$ cat src/rtl/mips_pkg.sv
// Shared geometry and controller state encoding for the direct-mapped cache.
package mips_pkg;

  localparam int unsigned TAG_W = 22;
  localparam int unsigned IDX_W = 5;
  localparam int unsigned OFF_W = 3;
  localparam int unsigned LINES = 32;

  typedef enum logic [1:0] {
    StIdle,
    StCompare,
    StFill,
    StWriteMem
  } state_e;

endpackage

$ cat src/rtl/cache_ctrl_if.sv
// CPU, datapath and memory signals of the cache controller.
// The slave modport is the controller's view.
interface cache_ctrl_if
  import mips_pkg::*;
#(
  parameter int unsigned CNT_W = 16
);

  logic             cpu_req;
  logic             cpu_we;
  logic [31:0]      cpu_addr;
  logic             cpu_ready;
  logic             inv;
  logic [IDX_W-1:0] cache_idx;
  logic [OFF_W-1:0] cache_idb;
  logic             cache_we;
  logic             cache_fill;
  logic [IDX_W-1:0] cache_idx_mem;
  logic             mem_rd;
  logic             mem_wr;
  logic [31:0]      mem_addr;
  logic             mem_ack;
  logic [CNT_W-1:0] hit_cnt;
  logic [CNT_W-1:0] miss_cnt;

  modport slave (
    input  cpu_req, cpu_we, cpu_addr, inv, mem_ack,
    output cpu_ready, cache_idx, cache_idb, cache_we, cache_fill, cache_idx_mem,
    output mem_rd, mem_wr, mem_addr, hit_cnt, miss_cnt
  );

  modport master (
    output cpu_req, cpu_we, cpu_addr, inv, mem_ack,
    input  cpu_ready, cache_idx, cache_idb, cache_we, cache_fill, cache_idx_mem,
    input  mem_rd, mem_wr, mem_addr, hit_cnt, miss_cnt
  );

endinterface

$ cat src/rtl/cache_tag_store.sv
// Tag and valid arrays: one combinational lookup port, one write port, clear-all.
// Only the valid bits are reset; tags are don't-care while their line is invalid.
module cache_tag_store
  import mips_pkg::*;
(
  input  logic             clk,
  input  logic             rst_n,
  input  logic             clr_i,
  input  logic [IDX_W-1:0] lkp_idx_i,
  output logic             lkp_valid_o,
  output logic [TAG_W-1:0] lkp_tag_o,
  input  logic             wr_en_i,
  input  logic [IDX_W-1:0] wr_idx_i,
  input  logic [TAG_W-1:0] wr_tag_i
);

  logic [LINES-1:0] valid_q, valid_d;
  logic [TAG_W-1:0] tag_q [LINES];

  always_comb begin
    valid_d = valid_q;
    if (clr_i) begin
      valid_d = '0;
    end else if (wr_en_i) begin
      valid_d[wr_idx_i] = 1'b1;
    end
  end

  always_ff @(posedge clk or negedge rst_n) begin
    if (!rst_n) begin
      valid_q <= '0;
    end else begin
      valid_q <= valid_d;
    end
  end

  always_ff @(posedge clk) begin
    if (wr_en_i) begin
      tag_q[wr_idx_i] <= wr_tag_i;
    end
  end

  assign lkp_valid_o = valid_q[lkp_idx_i];
  assign lkp_tag_o   = tag_q[lkp_idx_i];

endmodule

$ cat src/rtl/cache_ctrl.sv
// Direct-mapped, write-through, no-write-allocate cache controller with
// saturating hit/miss statistics.
module cache_ctrl
  import mips_pkg::*;
#(
  parameter int unsigned CNT_W = 16
) (
  input  logic         clk,
  input  logic         rst_n,
  cache_ctrl_if.slave  bus
);

  state_e           state_q, state_d;
  logic [31:0]      addr_q, addr_d;
  logic             we_q, we_d;
  logic             refill_q, refill_d;
  logic [CNT_W-1:0] hit_cnt_q, hit_cnt_d;
  logic [CNT_W-1:0] miss_cnt_q, miss_cnt_d;

  logic             lkp_valid;
  logic [TAG_W-1:0] lkp_tag;
  logic             hit, clr, tag_wr, hit_inc, miss_inc;
  logic             cpu_ready, cache_we, cache_fill, mem_rd, mem_wr;
  logic [31:0]      mem_addr;

  wire [TAG_W-1:0] tag = addr_q[31:10];
  wire [IDX_W-1:0] idx = addr_q[9:5];
  wire [OFF_W-1:0] idb = addr_q[4:2];

  cache_tag_store u_tag_store (
    .clk        (clk),
    .rst_n      (rst_n),
    .clr_i      (clr),
    .lkp_idx_i  (idx),
    .lkp_valid_o(lkp_valid),
    .lkp_tag_o  (lkp_tag),
    .wr_en_i    (tag_wr),
    .wr_idx_i   (idx),
    .wr_tag_i   (tag)
  );

  assign hit = lkp_valid && (lkp_tag == tag);

  always_comb begin
    state_d    = state_q;
    addr_d     = addr_q;
    we_d       = we_q;
    refill_d   = refill_q;
    cpu_ready  = 1'b0;
    cache_we   = 1'b0;
    cache_fill = 1'b0;
    mem_rd     = 1'b0;
    mem_wr     = 1'b0;
    mem_addr   = '0;
    clr        = 1'b0;
    tag_wr     = 1'b0;
    hit_inc    = 1'b0;
    miss_inc   = 1'b0;
    unique case (state_q)
      StIdle: begin
        if (bus.inv) begin
          clr = 1'b1;
        end else if (bus.cpu_req) begin
          addr_d   = bus.cpu_addr;
          we_d     = bus.cpu_we;
          refill_d = 1'b0;
          state_d  = StCompare;
        end
      end
      StCompare: begin
        // The compare that follows a fill was already counted as a miss.
        hit_inc  = hit && !refill_q;
        miss_inc = !hit && !refill_q;
        if (we_q) begin
          cache_we = hit;
          state_d  = StWriteMem;
        end else if (hit) begin
          cpu_ready = 1'b1;
          state_d   = StIdle;
        end else begin
          state_d = StFill;
        end
      end
      StFill: begin
        mem_rd   = 1'b1;
        mem_addr = {addr_q[31:5], 5'b0};
        if (bus.mem_ack) begin
          cache_fill = 1'b1;
          tag_wr     = 1'b1;
          refill_d   = 1'b1;
          state_d    = StCompare;
        end
      end
      StWriteMem: begin
        mem_wr   = 1'b1;
        mem_addr = {addr_q[31:2], 2'b00};
        if (bus.mem_ack) begin
          cpu_ready = 1'b1;
          state_d   = StIdle;
        end
      end
      default: state_d = StIdle;
    endcase

    hit_cnt_d  = (hit_inc && !(&hit_cnt_q)) ? hit_cnt_q + CNT_W'(1) : hit_cnt_q;
    miss_cnt_d = (miss_inc && !(&miss_cnt_q)) ? miss_cnt_q + CNT_W'(1) : miss_cnt_q;
  end

  always_ff @(posedge clk or negedge rst_n) begin
    if (!rst_n) begin
      state_q    <= StIdle;
      addr_q     <= '0;
      we_q       <= 1'b0;
      refill_q   <= 1'b0;
      hit_cnt_q  <= '0;
      miss_cnt_q <= '0;
    end else begin
      state_q    <= state_d;
      addr_q     <= addr_d;
      we_q       <= we_d;
      refill_q   <= refill_d;
      hit_cnt_q  <= hit_cnt_d;
      miss_cnt_q <= miss_cnt_d;
    end
  end

  assign bus.cpu_ready     = cpu_ready;
  assign bus.cache_idx     = (state_q != StIdle) ? idx : '0;
  assign bus.cache_idb     = (state_q != StIdle) ? idb : '0;
  assign bus.cache_we      = cache_we;
  assign bus.cache_fill    = cache_fill;
  assign bus.cache_idx_mem = cache_fill ? idx : '0;
  assign bus.mem_rd        = mem_rd;
  assign bus.mem_wr        = mem_wr;
  assign bus.mem_addr      = mem_addr;
  assign bus.hit_cnt       = hit_cnt_q;
  assign bus.miss_cnt      = miss_cnt_q;

endmodule

$ cat src/flat_wrapper.sv
// flat-port wrapper written by rule: the top's interface ports become plain ports
module cache_ctrl_flat import mips_pkg::*;
#(
  parameter int unsigned CNT_W = 16
)
  (clk, rst_n, bus_cpu_req, bus_cpu_we, bus_cpu_addr, bus_inv, bus_mem_ack, bus_cpu_ready, bus_cache_idx, bus_cache_idb, bus_cache_we, bus_cache_fill, bus_cache_idx_mem, bus_mem_rd, bus_mem_wr, bus_mem_addr, bus_hit_cnt, bus_miss_cnt);
  cache_ctrl_if #(.CNT_W(CNT_W)) bus_i ();
  input  logic clk;
  input  logic rst_n;
  input wire logic [$bits(bus_i.cpu_req)-1:0] bus_cpu_req;
  input wire logic [$bits(bus_i.cpu_we)-1:0] bus_cpu_we;
  input wire logic [$bits(bus_i.cpu_addr)-1:0] bus_cpu_addr;
  input wire logic [$bits(bus_i.inv)-1:0] bus_inv;
  input wire logic [$bits(bus_i.mem_ack)-1:0] bus_mem_ack;
  output wire logic [$bits(bus_i.cpu_ready)-1:0] bus_cpu_ready;
  output wire logic [$bits(bus_i.cache_idx)-1:0] bus_cache_idx;
  output wire logic [$bits(bus_i.cache_idb)-1:0] bus_cache_idb;
  output wire logic [$bits(bus_i.cache_we)-1:0] bus_cache_we;
  output wire logic [$bits(bus_i.cache_fill)-1:0] bus_cache_fill;
  output wire logic [$bits(bus_i.cache_idx_mem)-1:0] bus_cache_idx_mem;
  output wire logic [$bits(bus_i.mem_rd)-1:0] bus_mem_rd;
  output wire logic [$bits(bus_i.mem_wr)-1:0] bus_mem_wr;
  output wire logic [$bits(bus_i.mem_addr)-1:0] bus_mem_addr;
  output wire logic [$bits(bus_i.hit_cnt)-1:0] bus_hit_cnt;
  output wire logic [$bits(bus_i.miss_cnt)-1:0] bus_miss_cnt;
  assign bus_i.cpu_req = bus_cpu_req;
  assign bus_i.cpu_we = bus_cpu_we;
  assign bus_i.cpu_addr = bus_cpu_addr;
  assign bus_i.inv = bus_inv;
  assign bus_i.mem_ack = bus_mem_ack;
  assign bus_cpu_ready = bus_i.cpu_ready;
  assign bus_cache_idx = bus_i.cache_idx;
  assign bus_cache_idb = bus_i.cache_idb;
  assign bus_cache_we = bus_i.cache_we;
  assign bus_cache_fill = bus_i.cache_fill;
  assign bus_cache_idx_mem = bus_i.cache_idx_mem;
  assign bus_mem_rd = bus_i.mem_rd;
  assign bus_mem_wr = bus_i.mem_wr;
  assign bus_mem_addr = bus_i.mem_addr;
  assign bus_hit_cnt = bus_i.hit_cnt;
  assign bus_miss_cnt = bus_i.miss_cnt;
  cache_ctrl #(.CNT_W(CNT_W)) u_core (.clk(clk), .rst_n(rst_n), .bus(bus_i));
endmodule
$ cat config.mk
export PLATFORM = asap7
export DESIGN_NAME = cache_ctrl_flat
export DESIGN_NICKNAME = d
export VERILOG_FILES = /design/src/rtl/mips_pkg.sv /design/src/rtl/cache_ctrl_if.sv /design/src/rtl/cache_tag_store.sv /design/src/rtl/cache_ctrl.sv /design/src/flat_wrapper.sv
export SDC_FILE = /design/constraint.sdc
export NUM_CORES = 1
export LEC_CHECK = 0
export ABC_AREA = 1
export BUFFER_PORTS_ARGS = -buffer_cell BUFx2_ASAP7_75t_R
export CAP_MARGIN = 20
export CORE_ASPECT_RATIO = 2
export CORE_MARGIN = 1
export CORE_UTILIZATION = 50
export CORNER = WC
export CTS_CLUSTER_DIAMETER = 10
export DETAILED_ROUTE_END_ITERATION = 12
export GPL_ROUTABILITY_DRIVEN = 1
export PLACE_DENSITY_LB_ADDON = 0.08
export SYNTH_ARGS = -nofsm -noshare
export SYNTH_HDL_FRONTEND = slang
export SYNTH_SLANG_ARGS = --single-unit
$ cat constraint.sdc
# times in ps, capacitances in fF
create_clock -name clk -period 850 [get_ports clk]
set_input_delay 127.5 -clock clk [delete_from_list [all_inputs] [get_ports clk]]
set_output_delay 127.5 -clock clk [all_outputs]
set_load 0.5 [all_outputs]
Word level (Yosys, flattened, before mapping)
Memories as Yosys holds them, arrays and structs flattened.
Index checks and enable logic that the tools add are counted.
- mux-type cells: 36
- reduce and logical (&&, ||, !) cells: 19
- bitwise gates (word level): 2
- $add $sub $neg: 2
- order comparisons: 2
- equal/unequal tests: 8
- operators by type and width (cell ; count):
    32-bit two-way mux ; 2
    32-bit case mux with 2 select lines ; 1
    16-bit by 1-bit adder with 16-bit output, second input constant ; 2
    32-bit OR ; 1
    16-bit AND reduction ; 2
    22-bit == test ; 1
    1-bit two-way mux ; 19
    2-bit two-way mux ; 6
    5-bit two-way mux ; 2
    2-bit != test, second input constant ; 4
    2-bit case mux with 4 select lines ; 1
    4-bit AND reduction ; 2
    1-bit logical AND ; 6
    5-bit by 6-bit < comparator with 1-bit output, second input constant ; 1
    2-bit nonzero test ; 3
    1-bit binary-select mux with 5-bit select ; 1
    1-bit demux with 5-bit select ; 1
    5-bit by 1-bit >= comparator with 1-bit output, second input constant ; 1
    2-bit == test, second input constant ; 2
    1-bit logical NOT ; 4
    1-bit case mux with 2 select lines ; 2
    3-bit two-way mux ; 1
    3-bit AND reduction ; 1
    2-bit by 1-bit == test with 1-bit output, second input constant ; 1
    other kinds (2) ; 2
- bits of input ports: 38
- memories kept: 1
- output and inout port bits: 82
- memory bits (writable): 704
- register bits: 100
- memory list (memory ; depth ; width ; rd ports ; clocked after Yosys merged registers in ; wr ports ; RTL line ; RTL):
    u_core.u_tag_store.tag_q ; 32 ; 22 ; 1 ; 0 ; 1 ; cache_tag_store.sv:18 ; logic [TAG_W-1:0] tag_q [LINES];

Depth between registers and ports, before layout
Gate-level depths: netlist of run 1.
- depth after elaboration: 7
- depth in mapped cells: 21
- gate-level depth less buffers: 17

Modules after synthesis
From an unflattened synthesis of run 1, not the netlist that was laid out.
- cells, all modules: 5344
- area total of the unflattened synthesis: 641.214 sq um
- modules (own cells, without submodules) (module ; seq. area each (sq um) ; cells an instance ; area each (sq um) ; instances):
    cache_tag_store ; 217.417 ; 4790 ; 568.343 ; 1
    cache_ctrl ; 25.019 ; 554 ; 72.871 ; 1

Worst setup path before layout of run 1
OpenSTA, ideal clock, no wires.
- kind: register to output
- from: reg u_core.addr_q[7]
- to: out bus_cpu_ready
- path slack: 155.7 ps
- buffers on the path: 3
- cell stages (with the launch flop): 17
- arrival time: 566.8 ps
- cells stage by stage: DFFASRHQNx1 -> BUFx6f -> OR3x1 -> BUFx3 -> BUFx6f -> AOI21x1 -> NOR2x1 -> NAND2x1 -> OAI21x1 -> INVx1 -> NOR2x1 -> NAND2x1 -> NOR2x1 -> NAND2x1 -> NOR3x1 -> NAND2x1 -> AOI21x1
- word-level cells in the longest chain between the ends: 6
- elaborated cells on any way between the ends: 8
- classes of those cells: 1 x eq/ne; 5 x mux; 1 x reduce/logical; 1 x memory
- ends and longest elaborated chain (item ; RTL line ; RTL):
    from (decl) ; cache_ctrl.sv:14 ; logic [31:0] addr_q, addr_d;
    from (signal assigned) ; cache_ctrl.sv:119 ; addr_q <= addr_d;
    memory read 32 x 22 bit / 1-bit binary-select mux with 5-bit select (equally long branches) ; - ;
    22-bit == test / 1-bit two-way mux (equally long branches) ; cache_ctrl.sv:42, cache_tag_store.sv:43 ;
    1-bit logical AND (*) ; cache_ctrl.sv:42 ; assign hit = lkp_valid && (lkp_tag == tag);
    1-bit two-way mux (*) ; cache_ctrl.sv:77 ; end else if (hit) begin
    1-bit two-way mux (*) ; cache_ctrl.sv:74 ; if (we_q) begin
    1-bit case mux with 2 select lines (*) ; cache_ctrl.sv:59 ; unique case (state_q)
    to (decl) ; flat_wrapper.sv:15 ; output wire logic [$bits(bus_i.cpu_ready)-1:0] bus_cpu_ready;
Mark *: on every way between the ends. The rest lies on a longest branch, timed or not. The select of a mux whose other input is x is not followed.

Worst setup path in the final report of run 1
- from: reg u_core.addr_q[6]
- to: out bus_cpu_ready
The elaborated chain is that of the path after synthesis.

==> results of run 1 <==
layer usage:
layer | up-vias | share of wire, % | global-route usage (%)
M5 | 0 | 2.0 | 2.100
M6 | 0 | 0 | 0
M3 | 1713 | 55 | 31.35
M4 | 145 | 6.5 | 1.474
M1 | 16800 | - | -
M2 | 24350 | 36 | 27.99
M7 | - | 0 | 0
worst max-delay path, delay by kind of cell (launching register included):
kind            cells  cell delay [ps]
simple gates        9              291
buf+inv             5              222
flops               1               93
compound gates      2               54
timing repair:
action                                  in CTS  in global routing
gates cloned                                12                  5
pin swaps                                   48                 61
setup buffers                               46                 30
resized for setup                          139                 68
endpoints found under the setup margin       2                  2
power by group:
group / switching (mW) / total, mW / internal, mW
logic: 1.75 / 3.08 / 1.32
clock network: 0.312 / 0.826 / 0.514
registers: 0.331 / 1.87 / 1.54
registers in the layout, summed over array words and instances (netlist names):
name / cells
u_core.addr_q: 30
u_core.bus.hit_cnt: 16
u_core.state_q: 2
u_core.u_tag_store.valid_q: 32
u_core.bus.miss_cnt: 16
u_core.u_tag_store.tag_q: 704
u_core.refill_q: 1
u_core.we_q: 1
cells in the mapped netlist, drive strengths merged, types with 32 or more instances:
library cell / instances / area, sq um
BUF: 440 / 40.10
AO21: 738 / 64.56
OR2: 50 / 4.374
INV: 397 / 17.76
DFFHQN: 704 / 205.3
AOI21: 295 / 34.41
NOR2: 1527 / 133.8
NAND2: 342 / 31.26
OA21: 32 / 3.266
OAI21: 447 / 52.14
DFFASRHQN: 98 / 37.15
XOR2: 33 / 5.293
AND3: 52 / 4.549
area by class of cell:
class | count | area, sq um | area share (%)
Multi-Input combinational cell | 3602 | 347.6 | 49.56
Sequential cell | 802 | 242.4 | 34.57
Timing Repair Buffer | 470 | 49.08 | 6.997
Clock buffer | 73 | 24.86 | 3.544
Inverter | 397 | 18.23 | 2.598
Tap cell | 468 | 13.65 | 1.946
Tie cell | 100 | 4.374 | 0.6236
Clock inverter | 4 | 0.5686 | 0.08107
Timing Repair inverter | 3 | 0.5540 | 0.07899
logic make-up (layout without fill, tap and decap cells):
group | after synthesis | in the layout
xor+xnor | 34 | 34
buf+inv | 837 | 947
flops | 802 | 802
simple gates | 2051 | 2051
other cells | 2 | 100
compound gates | 1517 | 1517
final timing paths:
kind | to | cells past startpoint
max in group asynchronous | u_core.bus.miss_cnt[5] | 2
min in group clk | u_core.addr_q[2] | 2
worst max-delay path | bus_cpu_ready | 16
worst max register to register | u_core.bus.miss_cnt[8] | 21
worst min register to register | u_core.bus.miss_cnt[15] | 1
worst min-delay path | u_core.bus.hit_cnt[10] | 1
stage by stage:
step / hold slack [ps] / worst slack, ps
3_3_place_gp: 80.69 / 5.711
4_1_cts: 17.66 / -94.24
6_report: 31.54 / -87.04
5_1_grt: 27.05 / -116.3
2_1_floorplan: 77.66 / 155.7
3_5_place_dp: 83.21 / 3.370
==> flow_summary.yaml, run 1 <==
outcome:
  status: "complete, but fails checks"
  violations: "negative setup slack"
floorplan:
  initial_core_util_pct: 50.48
  die_area_sq_mm: 0.001447
  die_y_um: 52.81
  die_w_um: 27.41
  rows: 187
  core_area_sq_mm: 0.001279
  io_pins: 120
setup_path:
  worstPathCellList: "BUFx6f, INVx6, BUFx5, BUFx3, OAI21x1, NAND3x1, NAND2x1, NOR2x1, NAND3x1, NAND3x1, NOR2x1, NAND2x1, NOR3x1, NAND2x1, AOI21x1, BUFx3"
  cpMaxStageDelayCell: "DFFASRHQNx1"
  critPathCaptureType: "primary output"
  cpPeakStageDelay_ps: 93
  cp-start-kind: "register"
  reg2reg_from: "u_core.addr_q[5]"
  cp_max_fo: 14
  crit_type: "register to primary output"
  ff2ff_setup_slack_ps: 19
  crit_arrival_ps: 810
  startpoint: "u_core.addr_q[6]"
  required_ps: 723
clock_tree:
  cts_buffers: 42
  root_buffer: "BUFx16f"
  postCtsHoldBufs: 0
  cts-htree-levels: 2
  cts_tree: "built"
  clock_path_buffers: 3
  clk_pin_slew_ps: 25
  cts_sinks: 802
  insertion_delay_ps: 124
sta:
  slew_violations: 0
  setup_tns_ps: -171.2
  rsz0062_at_grt: "yes"
  maxSlewHeadroom_pct: 13.55
  post-route-period-util_pct: 110.2
  worst_slack_ps: -87.04
  clock_skew_ps: 14.61
  setup_viol: 2
  tightest_slew_ps: 276.7
  period_needed_ps: 937.0
  hold_violations: 0
  max_freq_mhz: 1067
detailed_routing:
  drcViolationCount: 0
  drt-total-wl_mm: 16.20
  vias: 43010
  drt-initial-drc-count: 769
  ant_nets: 0
  via_per_inst: 7.266
  firstDrtPassIters: 4
  m4_length_mm: 1.054
  m3WireLength_mm: 8.986
  wl_m2_mm: 5.838
  post_drt_wl_per_cell_um: 2.736
finish:
  num_antenna_cells: 0
  finalNetCount: 5456
  layout.cells.non_filler: 5919
  final_area_sq_um: 701.4
  fillers: 7054
  drive_gt1_share_pct: 14.24
  final_common_cell: "NOR2x1"
  fin_util_pct: 54.85
  syn2layout_area_growth_pct: 8.663
  final_cell_mix: "NOR2x1, AO21x1, DFFHQNx1"
run:
  maxCapViolCount: 0
global_routing:
  grt_pass1_wl_mm: 23.36
  grt_max_degree: 61
  grtUsageTotal_pct: 13.16
  overflow: 0
  grt_pass1_vias: 38710
synthesis:
  synth_area_sq_um: 645.5
  async_reset_ff_share_pct: 12.22
  synth_seq_cells: 802
  postSynthAreaPerCell_sq_um: 0.1231
  synth_adder_area_share_pct: 0
  synth_ff_type: "DFFHQNx1"
  ys_seq_area_share_pct: 37.56
  yosysUniqueCellTypes: 37
  synth_compound_area_share_pct: 24.03
  synth_cells: 5243
  ys.warnings.count: 1
  yosys.area_share.simple_pct: 28.59
  synth_xor_area_share_pct: 0.8448
  synth_comb_area_leader: "simple AND/OR/NAND/NOR gates"
power:
  leakage_nw: 7847
  max-vdd-ir-drop_v: 0.002883
  p_per_area_mw_per_mm2: 8237
  power_mw: 5.777
hold_path:
  min_path_type: "input port to asynchronous set/reset pin"
placement:
  placed_area_sq_um: 658.0
  gp_congestion: 0.5795
  place_hpwl_mm: 10.90
  numPortBuffers: 115
  place_inst: 5749
(Power assumes the default switching activity.)
==> run 2: changes to the inputs <==
- REMOVE_ABC_BUFFERS: default -> 1
==> run 2 against run 1 <==
Compared with the run above: the flow still finishes with violations (negative setup slack); first-iteration DRC count fell by 15%; combinational power shrank 1%; final cell count is 0.42% lower; clock skew fell by 0.33 ps; via count grew 1.3%; clock power shrank 9.1%; largest cell class unchanged; largest power group unchanged; count of clock-buffer cells in the layout is 13 lower; core utilization fell by 0.60 points; sequential power is essentially flat.
==> flow_summary.yaml, run 2 (synthesized netlist as in run 1, its figures left out) <==
hold_path:
  holdPathEnd: "u_core.addr_q[16]"
  hold_depth: 2
  worstHoldStart: "bus_cpu_addr[16]"
  min_path_type: "input port to register"
setup_path:
  crit_arrival_ps: 802
  cpPeakStageDelay_ps: 95
  cp_max_fo: 20
  cp_common_cell: "NAND2x1"
  ff2ff_setup_slack_ps: 22
  reg2reg_depth: 19
  critPathCaptureType: "primary output"
  cpMaxStageDelayCell: "DFFASRHQNx1"
  crit_family: "simple AND/OR/NAND/NOR gates"
  r2r_end: "u_core.bus.miss_cnt[2]"
  reg2reg_from: "u_core.addr_q[9]"
  crit_type: "register to primary output"
  worstPathCellList: "BUFx10, BUFx6f, BUFx5, OAI21x1, NAND3x1, NAND2x1, NOR2x1, NAND2x1, INVx1, AOI21x1, NAND2x1, NOR2x1, NAND2x1, NOR3x1, NAND2x1, AOI21x1, BUFx3"
  crit_buf_inv: 5
  cp-start-kind: "register"
  required_ps: 723
clock_tree:
  clock_path_buffers: 3
  clk_pin_slew_ps: 27
  cts_buffers: 42
  root_buffer: "BUFx16f"
  insertion_delay_ps: 123
  cts_sinks: 802
  cts_tree: "built"
  cts-htree-levels: 2
power:
  power.switching_mw: 2.390
  leakage_nw: 7696
  power_frac_seq_pct: 33.0
  power_frac_comb_pct: 53.7
  p_sw_share_pct: 42.22
  clkPwrFrac_pct: 13.3
  p_per_area_mw_per_mm2: 8159
  p_int_mw: 3.263
  max-vdd-ir-drop_v: 0.003062
finish:
  top_register: "u_core.u_tag_store.tag_q"
  top_regs: "u_core.u_tag_store.tag_q x704, u_core.u_tag_store.valid_q x32, u_core.addr_q x30"
  fillers: 7000
  num_antenna_cells: 0
  drive_gt1_share_pct: 13.38
  final_common_cell: "NOR2x1"
  layout.cells.non_filler: 5894
  final_cell_mix: "NOR2x1, AO21x1, DFFHQNx1"
  largest_reg_flops: 704
  multi_input_area_sq_um: 346.4
  seq_area_sq_um: 242.4
  finalNetCount: 5431
  syn2layout_area_growth_pct: 7.481
detailed_routing:
  vias: 43570
  drt-total-wl_mm: 16.57
  post_drt_wl_per_cell_um: 2.811
  via_per_inst: 7.391
  ant_nets: 0
  drt-initial-drc-count: 657
  firstDrtPassIters: 4
  drcViolationCount: 0
global_routing:
  grtUsageTotal_pct: 13.51
  grt_pass1_vias: 38510
  grt_max_degree: 53
  overflow: 0
  grt_pass1_wl_mm: 23.78
placement:
  gp_congestion: 0.5830
  place_inst: 5750
  numPortBuffers: 115
  place_hpwl_mm: 10.81
sta:
  hold_slack_ps: 32.71
  setup_viol: 2
  max_freq_mhz: 1076
  rsz0062_at_grt: "yes"
  tightest_slew_ps: 276.3
  period_needed_ps: 929.4
  post-route-period-util_pct: 109.3
  clock_skew_ps: 14.28
  slew_violations: 0
  worst_slack_ps: -79.39
  maxSlewHeadroom_pct: 13.65
  hold_violations: 0
outcome:
  status: "complete, but fails checks"
  violations: "negative setup slack"
floorplan:
  io_pins: 120
  die_w_um: 27.41
  initial_core_util_pct: 50.48
  core_area_sq_mm: 0.001279
  rows: 187
  die_y_um: 52.81
  die_area_sq_mm: 0.001447
run:
  maxCapViolCount: 0
## run 2: cell count changes in the layout (fill, tap and decap cells not counted), sizes merged
cell / previous run / this run
INV: 401 / 415
BUF: 543 / 505
CKINVDC: 3 / 2
## run 2: through the flow
step	utilization [%]	power [mW]	cell area, sq um	setup slack (ps)	TNS, ps
after CTS	54.25	5.664	693.7	-83.29	-166.0
after global routing	54.25	5.856	693.7	-121.6	-241.6
after global placement	51.47	4.755	658.2	10.09	0
after floorplan	-	4.244	609.6	-5832	-3123040
after detailed placement	51.47	4.772	658.2	15.46	0
final	54.25	5.660	693.7	-79.39	-154.3
## run 2: final cells by class
type / count / area share, %
multi-input cells: 3602 / 49.93
inverters: 397 / 2.625
tie cells: 100 / 0.6305
repair inverters: 3 / 0.07986
repair buffers: 445 / 6.629
clock inverters: 17 / 0.2186
clock buffers: 60 / 2.976
flip-flops and latches: 802 / 34.95
well taps: 468 / 1.967
## run 2: routing by layer
| layer | global-route usage [%] | vias up | routed length [um] |
|---|---|---|---|
| M3 | 32.14 | 1887 | 9218 |
| M7 | 0 | - | 3 |
| M6 | 0 | 2 | 5 |
| M5 | 1.690 | 5 | 242 |
| M1 | - | 16750 | - |
| M2 | 29.19 | 24780 | 5935 |
| M4 | 1.516 | 139 | 1161 |
## run 2: worst max path at each step
stage | start | to | slack [ps] | cells past startpoint
floorplan | u_core.addr_q[5] | u_core.bus.miss_cnt[0] | -5832 | 15
global placement | u_core.addr_q[6] | bus_cache_we | 10 | 16
detailed placement | u_core.addr_q[6] | bus_cache_we | 15 | 16
CTS | u_core.addr_q[5] | bus_cpu_ready | -83 | 19
global route | u_core.addr_q[5] | bus_cpu_ready | -122 | 19
finish | u_core.addr_q[6] | bus_cpu_ready | -79 | 17
## run 2: power by group through the flow
stage | logic, mW | registers (mW) | clock network [mW]
after floorplan | 2.33 | 1.91 | 0
after global placement | 2.86 | 1.90 | 0
after detailed placement | 2.88 | 1.90 | 0
after CTS | 3.04 | 1.87 | 0.757
after global routing | 3.19 | 1.89 | 0.779
final | 3.04 | 1.87 | 0.751
## run 2: timing repair
item / in CTS / in global routing
gates resized for setup: 143 / 2
gates cloned: 16 / 0
hold buffers: 0 / 0
pin swaps: 61 / 3
setup buffers: 52 / 0
setup endpoints to repair: 2 / 9
==> run 3: changes to the inputs <==
- CELL_PAD_IN_SITES_DETAIL_PLACEMENT: default -> 1
- CELL_PAD_IN_SITES_GLOBAL_PLACEMENT: default -> 1
==> run 3 against run 2 <==
Compared with the run above: the flow still finishes with violations (negative setup slack); count of clock-buffer cells in the layout up 7; clock skew down 0.64 ps; die area unchanged; via count down 0.40%; core utilization down 0.50 points; worst hold slack worse by 6.6 ps; largest power group unchanged.
==> flow_summary.yaml, run 3 (synthesized netlist as in run 1, its figures left out) <==
clock_tree:
  postCtsHoldBufs: 0
  cts_buffers: 42
  cts-htree-levels: 2
  cts_sinks: 802
  insertion_delay_ps: 124
  clock_path_buffers: 3
  root_buffer: "BUFx16f"
  cts_tree: "built"
  clk_pin_slew_ps: 23
sta:
  post-route-period-util_pct: 114.9
  tightest_slew_ps: 270.9
  rsz0062_at_grt: "yes"
  maxSlewHeadroom_pct: 15.34
  max_freq_mhz: 1024
  slew_violations: 0
  setup_viol: 16
  clock_skew_ps: 13.63
  hold_slack_ps: 26.16
  period_needed_ps: 977.0
  worst_slack_ps: -127.0
  hold_violations: 0
finish:
  top_register: "u_core.u_tag_store.tag_q"
  num_antenna_cells: 0
  layout.cells.non_filler: 5840
  syn2layout_area_growth_pct: 6.496
  top_regs: "u_core.u_tag_store.tag_q x704, u_core.u_tag_store.valid_q x32, u_core.addr_q x30"
  drive_gt1_share_pct: 12.43
  final_common_cell: "NOR2x1"
  final_cell_mix: "NOR2x1, AO21x1, DFFHQNx1"
  fin_util_pct: 53.76
  largest_reg_flops: 704
  finalNetCount: 5379
power:
  power_frac_comb_pct: 53.3
  p_sw_share_pct: 42.37
  p_per_area_mw_per_mm2: 8141
  power.switching_mw: 2.371
  clkPwrFrac_pct: 13.2
  p_int_mw: 3.217
  power_mw: 5.596
  power_frac_seq_pct: 33.5
  leakage_nw: 7558
  max-vdd-ir-drop_v: 0.002900
floorplan:
  core_area_sq_mm: 0.001279
  rows: 187
  io_pins: 120
  initial_core_util_pct: 50.48
  die_w_um: 27.41
  die_y_um: 52.81
  die_area_sq_mm: 0.001447
global_routing:
  grt_pass1_vias: 41010
  grt_pass1_wl_mm: 24.45
  overflow: 0
  grtUsageTotal_pct: 13.69
  grt_max_degree: 71
detailed_routing:
  vias: 43390
  drcViolationCount: 0
  firstDrtPassIters: 4
  via_per_inst: 7.430
  post_drt_wl_per_cell_um: 2.849
  drt-total-wl_mm: 16.64
  drt-initial-drc-count: 672
  ant_nets: 0
setup_path:
  reg2reg_from: "u_core.addr_q[5]"
  cpPeakStageDelay_ps: 89
  critPathCaptureType: "primary output"
  r2r_end: "u_core.bus.miss_cnt[8]"
  cpMaxStageDelayCell: "BUFx2"
  crit_arrival_ps: 849
  crit_type: "register to primary output"
  cp-start-kind: "register"
  cp_max_fo: 40
  required_ps: 723
  startpoint: "u_core.addr_q[5]"
  reg2reg_depth: 22
  ff2ff_setup_slack_ps: -22
  worstPathCellList: "BUFx6f, BUFx12f, CKINVDCx20, BUFx2, NOR2x1, INVx1, OAI21x1, OAI21x1, NAND2x1, NOR2x1, INVx1, OAI21x1, NAND3x1, NOR2x1, NAND2x1, NOR3x1, NAND2x1, AOI21x1, BUFx3"
hold_path:
  min_path_type: "input port to asynchronous set/reset pin"
placement:
  place_inst: 5740
  numPortBuffers: 115
  place_hpwl_mm: 11.18
  gp_congestion: 0.5791
outcome:
  status: "complete, but fails checks"
  violations: "negative setup slack"
run:
  maxCapViolCount: 0
run 3: changes by cell type in the layout (fill, tap and decap cells not counted), sizes merged:
cell	previous run	this run
INV	415	403
BUF	505	463
run 3: how the worst max path moves through the flow:
stage / slack, ps / end / cells past startpoint
after floorplan: -5832 / u_core.bus.miss_cnt[0] / 15
after global placement: 6 / bus_cpu_ready / 18
after detailed placement: 0.8 / bus_cpu_ready / 18
after CTS: -103 / bus_cpu_ready / 18
after global routing: -176 / bus_cpu_ready / 19
final: -127 / bus_cpu_ready / 19
run 3: timing repair:
item                                    CTS  global route
endpoints found under the setup margin    2             3
pin swaps                                23            18
setup buffers                             9             2
cloned                                   12             2
gates resized for setup                 109             9
run 3: per-layer routing:
| layer | share of wire (%) | wire (um) | GRT usage, % |
|---|---|---|---|
| M6 | 0 | 0 | 0 |
| M3 | 57 | 9438 | 33.45 |
| M7 | 0 | 0 | 0 |
| M2 | 35 | 5895 | 28.60 |
| M4 | 6.2 | 1027 | 1.381 |
| M5 | 1.7 | 275 | 1.775 |
run 3: final cells by class:
class | instances | area (sq um)
multi-input cells | 3602 | 346.1
repair buffers | 396 | 40.68
fillers | 9135 | 591.3
clock buffers | 67 | 20.75
well taps | 468 | 13.65
inverters | 397 | 18.33
tie cells | 100 | 4.374
clock inverters | 8 | 1.050
flip-flops and latches | 802 | 242.4
run 3: power groups by stage:
stage          combinational, mW  sequential (mW)  clock [mW]
6_report                    2.98             1.88       0.738
5_1_grt                     3.14             1.90       0.769
4_1_cts                     2.98             1.87       0.744
3_5_place_dp                2.88             1.90           0
3_3_place_gp                2.85             1.90           0
2_1_floorplan               2.33             1.91           0
run 3: stage by stage:
| stage | TNS, ps | setup WS [ps] | cell area [sq um] |
|---|---|---|---|
| 6_report | -483.7 | -127.0 | 687.4 |
| 5_1_grt | -1262 | -176.4 | 687.4 |
| 4_1_cts | -199.5 | -102.6 | 686.5 |
| 3_5_place_dp | 0 | 0.7744 | 657.2 |
| 3_3_place_gp | 0 | 5.691 | 657.2 |
| 2_1_floorplan | -3123040 | -5832 | 609.6 |
run 3: worst max-delay path: cells and delay by family, from the launching register on:
family          cells  cell delay [ps]
compound gates      4               82
simple gates        8              256
buf+inv             7              258
flops               1               88
